<file path="config.mk">
export PLATFORM = asap7
export DESIGN_NAME = uart_pattern_rx
export DESIGN_NICKNAME = d
export VERILOG_FILES = /design/src/rtl/uart_pattern_rx.sv
export SDC_FILE = /design/constraint.sdc
export NUM_CORES = 1
export LEC_CHECK = 0
export BUFFER_PORTS_ARGS = -buffer_cell BUFx2_ASAP7_75t_R
export CORE_MARGIN = 0.5
export CORE_UTILIZATION = 58
export CORNER = BC
export DETAILED_ROUTE_END_ITERATION = 8
export PLACE_DENSITY = 0.8
export SYNTH_ARGS = -nofsm -noshare
export SYNTH_HDL_FRONTEND = slang
export SYNTH_SLANG_ARGS = --single-unit
</file>
<file path="constraint.sdc">
# times in ps, capacitances in fF
create_clock -name clk -period 460 [get_ports clk]
set_clock_uncertainty 5 [all_clocks]
set_input_delay 92 -clock clk [delete_from_list [all_inputs] [get_ports clk]]
set_output_delay 92 -clock clk [all_outputs]
set_load 1 [all_outputs]
</file>
<file path="src/rtl/uart_pattern_rx.sv">
// UART receiver (oversampled, mid-bit sampling, optional parity) with serial bit-pattern detector.
// Latency: rx_valid one cycle after the mid-stop-bit sample; match_pulse one cycle after a data-bit sample.
// No backpressure: results are single-cycle pulses, rx_data holds until the next frame completes.
module uart_pattern_rx #(
  parameter int CLK_FREQ   = 25_000_000,
  parameter int BAUD_RATE  = 115_200,
  parameter int OVERSAMPLE = 16,
  parameter int DATA_BITS  = 8,
  parameter int PARITY     = 0,
  parameter int PAT_WIDTH  = 4,
  parameter logic [PAT_WIDTH-1:0] PATTERN = PAT_WIDTH'(4'b1011)
) (
  input  logic                 clk,
  input  logic                 reset,
  input  logic                 rx_serial_in,
  input  logic                 pattern_en,
  output logic [DATA_BITS-1:0] rx_data,
  output logic                 rx_valid,
  output logic                 parity_err,
  output logic                 frame_err,
  output logic                 match_pulse,
  output logic [15:0]          match_count
);

  localparam int DIV    = CLK_FREQ / (BAUD_RATE * OVERSAMPLE);
  localparam int DIV_W  = (DIV > 1) ? $clog2(DIV) : 1;
  localparam int OS_W   = $clog2(OVERSAMPLE);
  localparam int BIT_W  = $clog2(DATA_BITS);
  localparam int FILL_W = $clog2(PAT_WIDTH + 1);

  generate
    if (DIV < 2 || OVERSAMPLE < 4 || (OVERSAMPLE % 2) != 0 || DATA_BITS < 5 || DATA_BITS > 9 ||
        PARITY < 0 || PARITY > 2 || PAT_WIDTH < 1 || PAT_WIDTH > 32) begin : g_bad_params
      $error("uart_pattern_rx: illegal parameter combination");
    end
  endgenerate

  typedef enum logic [2:0] {S_IDLE, S_START, S_DATA, S_PAR, S_STOP} state_t;

  state_t               r_state;
  logic                 r_sync1, r_rx_s, r_rx_prev;
  logic [DIV_W-1:0]     r_div_cnt;
  logic [OS_W-1:0]      r_os_cnt;
  logic [BIT_W-1:0]     r_bit_idx;
  logic [DATA_BITS-1:0] r_shift;
  logic [PAT_WIDTH-1:0] r_hist;
  logic [FILL_W-1:0]    r_hist_fill;
  logic                 r_par_err;
  logic [DATA_BITS-1:0] r_rx_data;
  logic                 r_rx_valid, r_parity_err, r_frame_err, r_match_pulse;
  logic [15:0]          r_match_count;

  logic                 w_start_edge, w_os_tick, w_mid_start, w_mid_bit, w_match;
  logic [PAT_WIDTH:0]   w_hist_ext;
  logic [PAT_WIDTH-1:0] w_hist_next;
  logic [FILL_W-1:0]    w_fill_next;

  // Falling edge only counts while idle, so a line held low never retriggers.
  assign w_start_edge = (r_state == S_IDLE) && r_rx_prev && !r_rx_s;
  assign w_os_tick    = (r_div_cnt == DIV_W'(DIV - 1));
  assign w_mid_start  = w_os_tick && (r_os_cnt == OS_W'(OVERSAMPLE / 2 - 1));
  assign w_mid_bit    = w_os_tick && (r_os_cnt == OS_W'(OVERSAMPLE - 1));

  // History after shifting in the current line bit; the extra bit keeps PAT_WIDTH=1 legal.
  assign w_hist_ext   = {r_hist, r_rx_s};
  assign w_hist_next  = w_hist_ext[PAT_WIDTH-1:0];
  assign w_fill_next  = (r_hist_fill == FILL_W'(PAT_WIDTH)) ? r_hist_fill : r_hist_fill + 1'b1;
  assign w_match      = pattern_en && (w_fill_next == FILL_W'(PAT_WIDTH)) && (w_hist_next == PATTERN);

  assign rx_data      = r_rx_data;
  assign rx_valid     = r_rx_valid;
  assign parity_err   = r_parity_err;
  assign frame_err    = r_frame_err;
  assign match_pulse  = r_match_pulse;
  assign match_count  = r_match_count;

  // Two-flop synchronizer plus one delayed copy for edge detection; resets to idle-high.
  always_ff @(posedge clk) begin
    if (reset) begin
      r_sync1   <= 1'b1;
      r_rx_s    <= 1'b1;
      r_rx_prev <= 1'b1;
    end else begin
      r_sync1   <= rx_serial_in;
      r_rx_s    <= r_sync1;
      r_rx_prev <= r_rx_s;
    end
  end

  // Free-running oversample tick divider, re-phased to the detected start edge.
  always_ff @(posedge clk) begin
    if (reset || w_start_edge || w_os_tick) r_div_cnt <= '0;
    else                                    r_div_cnt <= r_div_cnt + 1'b1;
  end

  // Receive FSM: mid-bit sampling, data/history shifting, parity/stop checks, registered outputs.
  always_ff @(posedge clk) begin
    if (reset) begin
      r_state       <= S_IDLE;
      r_os_cnt      <= '0;
      r_bit_idx     <= '0;
      r_shift       <= '0;
      r_hist        <= '0;
      r_hist_fill   <= '0;
      r_par_err     <= 1'b0;
      r_rx_data     <= '0;
      r_rx_valid    <= 1'b0;
      r_parity_err  <= 1'b0;
      r_frame_err   <= 1'b0;
      r_match_pulse <= 1'b0;
      r_match_count <= '0;
    end else begin
      r_rx_valid    <= 1'b0;
      r_match_pulse <= 1'b0;
      case (r_state)
        S_IDLE: begin
          r_os_cnt <= '0;
          if (w_start_edge) r_state <= S_START;
        end
        S_START: begin
          if (w_mid_start) begin
            r_os_cnt  <= '0;
            r_bit_idx <= '0;
            // A high line at mid start bit is a glitch: drop back silently.
            r_state   <= r_rx_s ? S_IDLE : S_DATA;
          end else if (w_os_tick) begin
            r_os_cnt <= r_os_cnt + 1'b1;
          end
        end
        S_DATA: begin
          if (w_mid_bit) begin
            r_os_cnt    <= '0;
            r_shift     <= {r_rx_s, r_shift[DATA_BITS-1:1]};
            r_hist      <= w_hist_next;
            r_hist_fill <= w_fill_next;
            if (w_match) begin
              r_match_pulse <= 1'b1;
              if (r_match_count != 16'hFFFF) r_match_count <= r_match_count + 16'd1;
            end
            if (r_bit_idx == BIT_W'(DATA_BITS - 1)) r_state <= (PARITY != 0) ? S_PAR : S_STOP;
            else                                    r_bit_idx <= r_bit_idx + 1'b1;
          end else if (w_os_tick) begin
            r_os_cnt <= r_os_cnt + 1'b1;
          end
        end
        S_PAR: begin
          if (w_mid_bit) begin
            r_os_cnt  <= '0;
            r_par_err <= ((^r_shift) ^ r_rx_s) != (PARITY == 2);
            r_state   <= S_STOP;
          end else if (w_os_tick) begin
            r_os_cnt <= r_os_cnt + 1'b1;
          end
        end
        S_STOP: begin
          if (w_mid_bit) begin
            r_os_cnt     <= '0;
            r_rx_valid   <= 1'b1;
            r_rx_data    <= r_shift;
            r_parity_err <= r_par_err;
            r_frame_err  <= !r_rx_s;
            // A framing error means bit alignment is suspect, so restart pattern history.
            if (!r_rx_s) begin
              r_hist      <= '0;
              r_hist_fill <= '0;
            end
            r_state <= S_IDLE;
          end else if (w_os_tick) begin
            r_os_cnt <= r_os_cnt + 1'b1;
          end
        end
        default: r_state <= S_IDLE;
      endcase
    end
  end

endmodule

</file>
; ---- Word level (Yosys, flattened, before mapping)
; Cells that the tools add are included.
[totals]
reg_bits = 60
in_bits = 4
out_inout_bits = 28
wordCells = 97
[op_classes]
addsub = 5
n_eq_ne = 20
n_mux = 27
n_bitwise = 4
reduce_logical = 24
[op_table]
columns = operator, n
row1 = $mux 3, 16
row2 = $pmux 3 s2, 3
row3 = $add 16x1->16 const B, 1
row4 = $ne 16x16->1 const B, 1
row5 = $ne 2x2->1 const B, 8
row6 = $pmux 3 s5, 1
row7 = $eq 3x3->1 const B, 4
row8 = $eq 4x4->1 const B, 3
row9 = $mux 4, 3
row10 = $pmux 4 s3, 1
row11 = $reduce_and 4->1, 3
row12 = $add 4x1->4 const B, 2
row13 = $reduce_xor 8->1, 1
row14 = $add 3x1->3 const B, 2
row15 = $eq 3x2->1 const B, 2
row16 = $logic_and 1x1->1, 6
row17 = $reduce_and 2->1, 3
row18 = $reduce_and 6->1, 1
row19 = $reduce_or 3->1, 2
row20 = $eq 4x3->1 const B, 1
row21 = $reduce_bool 2->1, 2
row22 = $eq 3x1->1 const B, 1
row23 = $logic_not 3->1, 1
row24 = $not 1->1, 3
row25 = 7 further kinds, 9

; ---- Depth between registers and ports, before layout
; Gate-level depths: netlist (run 1).
[logic_depth]
depth_word = 6
ltp_mapped = 7

; ---- Worst setup path after synthesis (run 1)
; Ideal clock, no wire load.
[synth_timing]
path_type = register to register
start = register r_os_cnt[0]
end = register r_match_count[2] (netlist: match_count[2])
setup_ps = 15.0
t_arrival_ps = 218.9
t_required_ps = 440.0
setup_slack_ps = 221.1
stages_incl_launch_ff = 8
path_buffers = 1
synth_period_minus_slack_ps = 238.9
path_cell_list = DFFHQNx1 OR3x1 OR5x2 NOR2x1 BUFx6f AND4x2 XNOR2x2 AND2x2
[synth_via]
elab_chain_cells = 3
[synth_lines]
columns = element, line_no
row1 = from (decl), 43  ; logic [OS_W-1:0] r_os_cnt;
row2 = from (signal assigned), 127  ; r_os_cnt <= r_os_cnt + 1'b1;
row3 = from (signal assigned), 143  ; r_os_cnt <= r_os_cnt + 1'b1;
row4 = from (signal assigned), 152  ; r_os_cnt <= r_os_cnt + 1'b1;
row5 = $eq 4x4->1, 62  ; assign w_mid_bit = w_os_tick && (r_os_cnt == OS_W'(OVERSAMPLE - 1));
row6 = $logic_and 1x1->1, 62
row7 = $reduce_and 4->1 (no line), n/a
row8 = to (signal assigned), 138  ; if (r_match_count != 16'hFFFF) r_match_count <= r_match_count + 16'd1;
row9 = to (decl), 51  ; logic [15:0] r_match_count;
; No other way between the ends.
; A chain may end at the register's enable or synchronous reset.

; ---- Worst setup path after layout (run 1)
[layout_timing]
start = register r_os_cnt[0]
end = register r_match_count[0] (netlist: match_count[0])
; The elaborated chain is that of the path after synthesis.

==> results.txt, run 1 <==
----------------------------------------------------
[Synth]
  Proportion of synthesized chip area in sequential cells ... 40.2%
  Share of async-settable or async-resettable flops after synthesis ... 0%
  Synthesized cell area ... 43.5 um2
  Most area-hungry cell type in the Yosys netlist ... DFFHQNx1_ASAP7_75t_R
  Synth top area cells ... DFFHQNx1_ASAP7_75t_R, NAND2x1_ASAP7_75t_R, OA211x2_ASAP7_75t_R
  Syn avg cell area ... 0.126 um2
  Dominant synthesized flop cell ... DFFHQNx1_ASAP7_75t_R
  Yosys reg bits ... 60
  Post-Synthesis Net Count ... 348
  Share of the synthesized area in the top cell type ... 40.2%
  Number of instances in the synthesized netlist ... 344
  Count of distinct cell types in the synthesized netlist ... 33
  Yosys synthesis warning count ... 1

[Run status]
  Result of the run ... finished, final reports clean

[CTS]
  H-tree levels ... 3
  CTS resizes ... 0
  Clock latency on the worst-skew pair ... 47 ps
  TritonCTS clock tree ... done
  Cts hold-fix bufs ... 0
  Clock Path Buffers ... 2
  Post-CTS setup buffers ... 0
  Sinks on Clock Net ... 60
  Cell at the root of the clock tree ... BUFx2_ASAP7_75t_R
  Worst-path clk slew ... 27 ps
  Clock buffers created by TritonCTS ... 9

[Placed design]
  Buffers on Ports ... 31
  Placed wire-length estimate after detailed placement ... 474 um
  Placed cells ... 424
  Worst Setup Slack post-DPL ... 189 ps
  Post-Place Cell Area ... 46.5 um2
  Final weighted congestion in routability-driven placement ... 0.541

[Layout]
  Most common library cell in the layout ignoring fill and taps ... DFFHQNx1_ASAP7_75t_R
  Top library cells by usage in the layout, fill and taps aside ... DFFHQNx1_ASAP7_75t_R, INVx1_ASAP7_75t_R, BUFx2_ASAP7_75t_R, NAND2x1_ASAP7_75t_R, OA211x2_ASAP7_75t_R
  Number of diodes added for antenna fixing ... 0
  Fraction of final layout cells with drive strength greater than 1 ... 34.7%
  Synthesis-to-layout area growth ... 13.3%
  Design Area, Final ... 49.3 um2
  Filler instances ... 391
  Nets ... 377
  Non-Filler Instances ... 440

[Critical path]
  Type of the setup path with the least slack ... flop to flop
  Worst path required time ... 495 ps
  Arrival time of data at the critical path endpoint ... 298 ps
  Largest driver fanout on the critical path ... 13
  Critical Path Source Type ... flop
  Sort of element at the end of the critical path ... flop

[Die]
  Die area ... 93.3 um2
  Floorplan row count ... 31
  Std-Cell Core Area ... 71.9 um2
  Die X ... 9.66 um
  Starting Density ... 60.5%
  Number of top-level design ports ... 32
  DIE HEIGHT ... 9.66 um

[Global route]
  Maximum number of pins on one net before global-route repair ... 25
  Overflow left after global routing ... 0
  Gr usage total ... 9.41%
  Vias in the first global route ... 2,625
  Wire length of the first global-routing pass ... 1.10 mm

[STA]
  Number of hold violations in the final report ... 0
  Least-Margin Pin Slew ... 138 ps
  Aggregate negative setup slack ... 0 ps
  Count of endpoints failing setup in the final report ... 0
  Shortest period the worst path allows ... 263 ps
  Maximum frequency from static timing analysis ... 3810 MHz
  Headroom to the max-slew limit ... 56.9%
  RSZ-0062 raised after global routing ... no
  PnR worst setup slack ... 197 ps
  Share of the clock period used by the worst path after layout ... 57.1%
  Number of slew-limit violations in the final report ... 0

[Min path]
  Worst min-delay path category ... flop to flop

[Detailed routing]
  M4 wire len ... 47 um
  Length of routed M3 wiring ... 318 um
  Routed wire length per instance ... 1.48 um
  Via total after detailed routing ... 2,871
  First-pass iteration count of the detailed router ... 6
  Routed length on M2 ... 271 um
  Count of antenna-violating nets left after detailed routing ... 0
  Detailed router's first-iteration violation count ... 64
  Residual DRC ... 0
  Mean number of vias per cell ... 6.53
  Sum of routed wire length over all layers ... 653 um

[Job]
  Total of max-cap violations ... 0

[Power]
  Leakage power of the design ... 32.1 nW
  Total Power Consumption ... 0.000447 W
  Total power density per cell area ... 9060 nW/um2
  Worst VDD drop ... 0.00259 V

----------------------------------------------------
-- critical path, stage by stage, from the launching register on --
cell and delay [ps]:
DFFHQNx1_ASAP7_75t_R 49, OR3x1_ASAP7_75t_R 29, OR5x2_ASAP7_75t_R 50, NOR2x1_ASAP7_75t_R 39
AND5x2_ASAP7_75t_R 42, XNOR2x2_ASAP7_75t_R 25, AND2x2_ASAP7_75t_R 14
-- cell usage after synthesis, drive strengths merged, types with 2 or more instances --
cell    number
OA21         8
INV         56
OR3         16
AO21        18
OR4          7
OR5          4
AND4         9
AND2        15
OA211       24
OR2         10
AND5         5
AOI21        4
NAND2       32
XOR2         2
BUF         14
DFFHQN      60
AND3        13
OAI21        7
NOR2        15
AO32         3
XNOR2       17
-- final timing paths --
| kind | from | to | slack (ps) | depth (start not counted) |
|---|---|---|---|---|
| worst max-delay path | r_os_cnt[0] | match_count[0] | 197 | 6 |
| worst min-delay path | r_sync1 | r_rx_s | 28 | 1 |
| worst max register to register | r_os_cnt[0] | match_count[0] | 197 | 6 |
| worst min register to register | r_sync1 | r_rx_s | 28 | 1 |
-- metal layers --
metal | track usage (%) | up-vias | share of wire (%)
M1 | - | 1214 | -
M2 | 21.8 | 1512 | 42
M3 | 18.3 | 124 | 49
M4 | 2.73 | 21 | 7.2
M5 | 3.02 | 0 | 2.3
M6 | 0 | 0 | 0
M7 | 0 | - | 0
-- state kept, by name (all words and copies together) (netlist names), 3 cells and up --
name,cells
r_shift,8
r_hist_fill,3
rx_data,8
r_div_cnt,4
r_os_cnt,4
r_hist,3
r_state,3
r_bit_idx,3
match_count,16
-- cells by family after synthesis --
kind of cell	share of synthesized area [%]
AO/OA/AOI/OAI	16.8
XOR/XNOR	7.01
buffers and inverters	8.18
AND/OR/NAND/NOR	27.8
flip-flops	40.2
-- cell type report --
| cell class | instances | area, um2 | share of cell area [%] |
|---|---|---|---|
| well taps | 62 | 1.81 | 3.67 |
| repair buffers | 32 | 2.35 | 4.76 |
| flip-flops and latches | 60 | 17.5 | 35.5 |
| multi-input cells | 214 | 22.4 | 45.5 |
| inverters | 56 | 2.45 | 4.97 |
| clock inverters | 2 | 0.233 | 0.473 |
| clock buffers | 14 | 2.52 | 5.12 |
-- power breakdown --
group	leakage (nW)	internal, W	switching (W)
Sequential	9.79	0.000197	0.00000212
Clock	2.50	0.000151	0.0000851
Combinational	19.8	0.00000505	0.00000700
-- per-stage QoR --
stage | util [%] | hold slack, ps
after detailed placement | 64.8 | 26.9
final | 68.6 | 28.0
after floorplan | - | 25.4
after global placement | 64.8 | 25.9
after CTS | 68.6 | 28.1
after global routing | 68.6 | 28.7
No activity file was read; power rests on OpenSTA's default activity.
==> run 2: changes to the inputs <==
==> constraint.sdc (replaced) <==
# times in ps, capacitances in fF
create_clock -name clk -period 270 [get_ports clk]
set_clock_uncertainty 5 [all_clocks]
set_input_delay 54 -clock clk [delete_from_list [all_inputs] [get_ports clk]]
set_output_delay 54 -clock clk [all_outputs]
set_load 1 [all_outputs]
==> run 2 against run 1 <==
Against the previous run: maximum frequency rose by 5.5%; sequential power rose by 70%; sequential cell count did not move; first-iteration DRC count rose by 110%; clock power rose by 37%; utilization barely moved; total power rose by 53%; largest power group is now registers; global-route usage rose by 0.25 points; largest cell class unchanged; highest routed layer unchanged.
==> results.txt, run 2 (synthesis gave the netlist of run 1 again) <==
----------------------------------------------------
[Power]
  Total power density per cell area ... 13,900 nW/um2 (+53%)
  Switching Power ... 0.000161 W (+70%)
  Worst VDD drop ... 0.00493 V (+90%)
  Share of power burned in the clock network ... 47.4% (-5.4 points)
  Comb power frac ... 3.2% (+0.5 points)
  Sequential power share ... 49.4% (+4.9 points)
  P_int ... 0.000524 W (+49%)
  Leakage power of the design ... 32.4 nW (+0.69%)
  Switch share ... 23.4% (+2.3 points)

[STA]
  Number of hold violations in the final report ... 0 (unchanged)
  RSZ-0062 raised after global routing ... no
  Headroom to the max-slew limit ... 80.0% (+23 points)
  Least-Margin Pin Slew ... 64.0 ps (-74.1 ps)
  Share of the clock period used by the worst path after layout ... 92.3% (+35 points)
  Aggregate negative setup slack ... 0 ps (unchanged)
  Number of slew-limit violations in the final report ... 0 (unchanged)
  Maximum frequency from static timing analysis ... 4010 MHz (+5.5%)
  Count of endpoints failing setup in the final report ... 0 (unchanged)
  Shortest period the worst path allows ... 249 ps (-13.7 ps)
  PnR worst setup slack ... 20.9 ps (-176 ps)

[Layout]
  Most common library cell in the layout ignoring fill and taps ... DFFHQNx1_ASAP7_75t_R
  Nets ... 384 (+1.9%)
  Filler instances ... 413 (+5.6%)
  Area of combinational cells with multiple inputs ... 22.4 um2 (unchanged)
  Number of diodes added for antenna fixing ... 0 (unchanged)
  Max FFs per register ... 16 (unchanged)
  Sequential cell area ... 17.5 um2 (unchanged)
  Fraction of final layout cells with drive strength greater than 1 ... 35.8% (+1.2 points)
  Synthesis-to-layout area growth ... 13.4% (about the same)
  Top library cells by usage in the layout, fill and taps aside ... DFFHQNx1_ASAP7_75t_R, INVx1_ASAP7_75t_R, BUFx2_ASAP7_75t_R, NAND2x1_ASAP7_75t_R, OA211x2_ASAP7_75t_R

[Critical path]
  CP max stage delay ... 50 ps (about the same)
  WP buf/inv ... 0 (unchanged)
  Worst path required time ... 299 ps (-195 ps)
  Type of the setup path with the least slack ... flop to flop
  Critical Path Source Type ... flop
  Critical Path Slowest Stage Cell ... DFFHQNx1_ASAP7_75t_R
  Total number of cells along the worst setup path ... 6 (unchanged)
  Arrival time of data at the critical path endpoint ... 279 ps (-19 ps)
  List of cells traversed by the critical path ... OR3x1 > OR5x2 > OR4x2 > OR3x1 > OA21x2 > AOI211x1
  Cell mode on critical path ... OR3x1_ASAP7_75t_R
  Crit-path leading delay family ... simple AND/OR/NAND/NOR gates
  Worst reg-to-reg path cell count ... 6 (unchanged)
  Sort of element at the end of the critical path ... flop
  Largest driver fanout on the critical path ... 7 (-6)

[Detailed routing]
  Mean number of vias per cell ... 6.44 (-1.3%)
  Count of antenna-violating nets left after detailed routing ... 0 (unchanged)
  Via total after detailed routing ... 2,880 (+0.31%)
  Routed wire length per instance ... 1.48 um (about the same)
  First-pass iteration count of the detailed router ... 4 (-2)
  Detailed router's first-iteration violation count ... 134 (+110%)
  Sum of routed wire length over all layers ... 663 um (+1.5%)
  Residual DRC ... 0 (unchanged)

[CTS]
  TritonCTS clock tree ... done
  Post-CTS setup buffers ... 0 (unchanged)
  Cts hold-fix bufs ... 0 (unchanged)
  CTS resizes ... 0 (unchanged)
  Sinks on Clock Net ... 60 (unchanged)
  Clock buffers created by TritonCTS ... 9 (unchanged)
  H-tree levels ... 3 (unchanged)
  Worst-path clk slew ... 28 ps (about the same)
  Cell at the root of the clock tree ... BUFx2_ASAP7_75t_R
  Clock latency on the worst-skew pair ... 47 ps (about the same)
  Clock Path Buffers ... 2 (unchanged)

[Min path]
  Cell depth of the worst min-delay path ... 2 (+1)
  Worst min-delay path category ... input pin to flop

[Job]
  Total of max-cap violations ... 0 (unchanged)

[Global route]
  Overflow left after global routing ... 0 (unchanged)
  Wire length of the first global-routing pass ... 1.12 mm (+1.5%)
  Layer with the highest usage after global routing ... M2
  M4 track demand over resource in global routing ... 2.64% (-0.091 points)
  Maximum number of pins on one net before global-route repair ... 30 (+20%)
  Gr usage total ... 9.65% (+0.25 points)
  Global-route M3 utilization ... 19.3% (+0.98 points)
  Vias in the first global route ... 2,713 (+3.4%)
  M2 GRT Util ... 21.4% (-0.44 points)

[Placed design]
  Buffers on Ports ... 31 (unchanged)
  Final weighted congestion in routability-driven placement ... 0.511 (-5.6%)
  Placed wire-length estimate after detailed placement ... 492 um (+3.8%)
  Worst Setup Slack post-DPL ... 23.2 ps (-166 ps)

[Run status]
  Result of the run ... finished, final reports clean

[Die]
  Die area ... 93.3 um2 (unchanged)
  Std-Cell Core Area ... 71.9 um2 (unchanged)
  Die X ... 9.66 um (unchanged)
  Number of top-level design ports ... 32 (unchanged)
  Starting Density ... 60.5% (unchanged)
  DIE HEIGHT ... 9.66 um (unchanged)
  Floorplan row count ... 31 (unchanged)

----------------------------------------------------
## run 2: power by group through the flow
stage	Combinational [W]	Sequential, W	Clock [W]
detailed placement	0.0000220	0.000352	0
CTS	0.0000221	0.000339	0.000327
finish	0.0000219	0.000339	0.000324
global route	0.0000231	0.000339	0.000338
global placement	0.0000218	0.000352	0
floorplan	0.0000203	0.000351	0
## run 2: worst paths after layout
kind                                   start              to  slack, ps
worst min register to register       r_sync1          r_rx_s         25
worst max-delay path             r_os_cnt[0]  match_count[5]         21
worst min-delay path            rx_serial_in         r_sync1         13
worst max register to register   r_os_cnt[0]  match_count[5]         21
## run 2: through the flow
step                      instances  total power (W)  area, um2  utilization (%)  hold WS, ps
after CTS                       447         0.000688       49.3             68.6         12.9
final                           447         0.000685       49.3             68.6         13.5
after global routing            447         0.000700       49.3             68.6         9.25
after detailed placement        431         0.000374       47.2             65.6         26.0
after global placement          431         0.000374       47.2             65.6         25.9
after floorplan                 344         0.000372       43.5                -         25.4
## run 2: per-layer routing
layer / vias to the layer above / wire length, um / share of wire, %
M6: 0 / 0 / 0
M5: 0 / 18 / 2.7
M4: 27 / 43 / 6.5
M1: 1228 / - / -
M7: - / 0 / 0
M3: 118 / 333 / 50
M2: 1507 / 268 / 40
## run 2: worst register-to-register path: stages, from the launching register on
cell and delay (ps):
DFFHQNx1_ASAP7_75t_R 50, OR3x1_ASAP7_75t_R 29, OR5x2_ASAP7_75t_R 49, OR4x2_ASAP7_75t_R 39, OR3x1_ASAP7_75t_R 32, OA21x2_ASAP7_75t_R 23
AOI211x1_ASAP7_75t_R 10
## run 2: area by class of cell
class	instances	area share (%)
clock inverter	4	0.798
sequential	60	35.5
clock buffer	12	3.58
inverter	56	4.97
timing repair buffer	39	6.00
multi-input combinational	214	45.5
tap	62	3.67
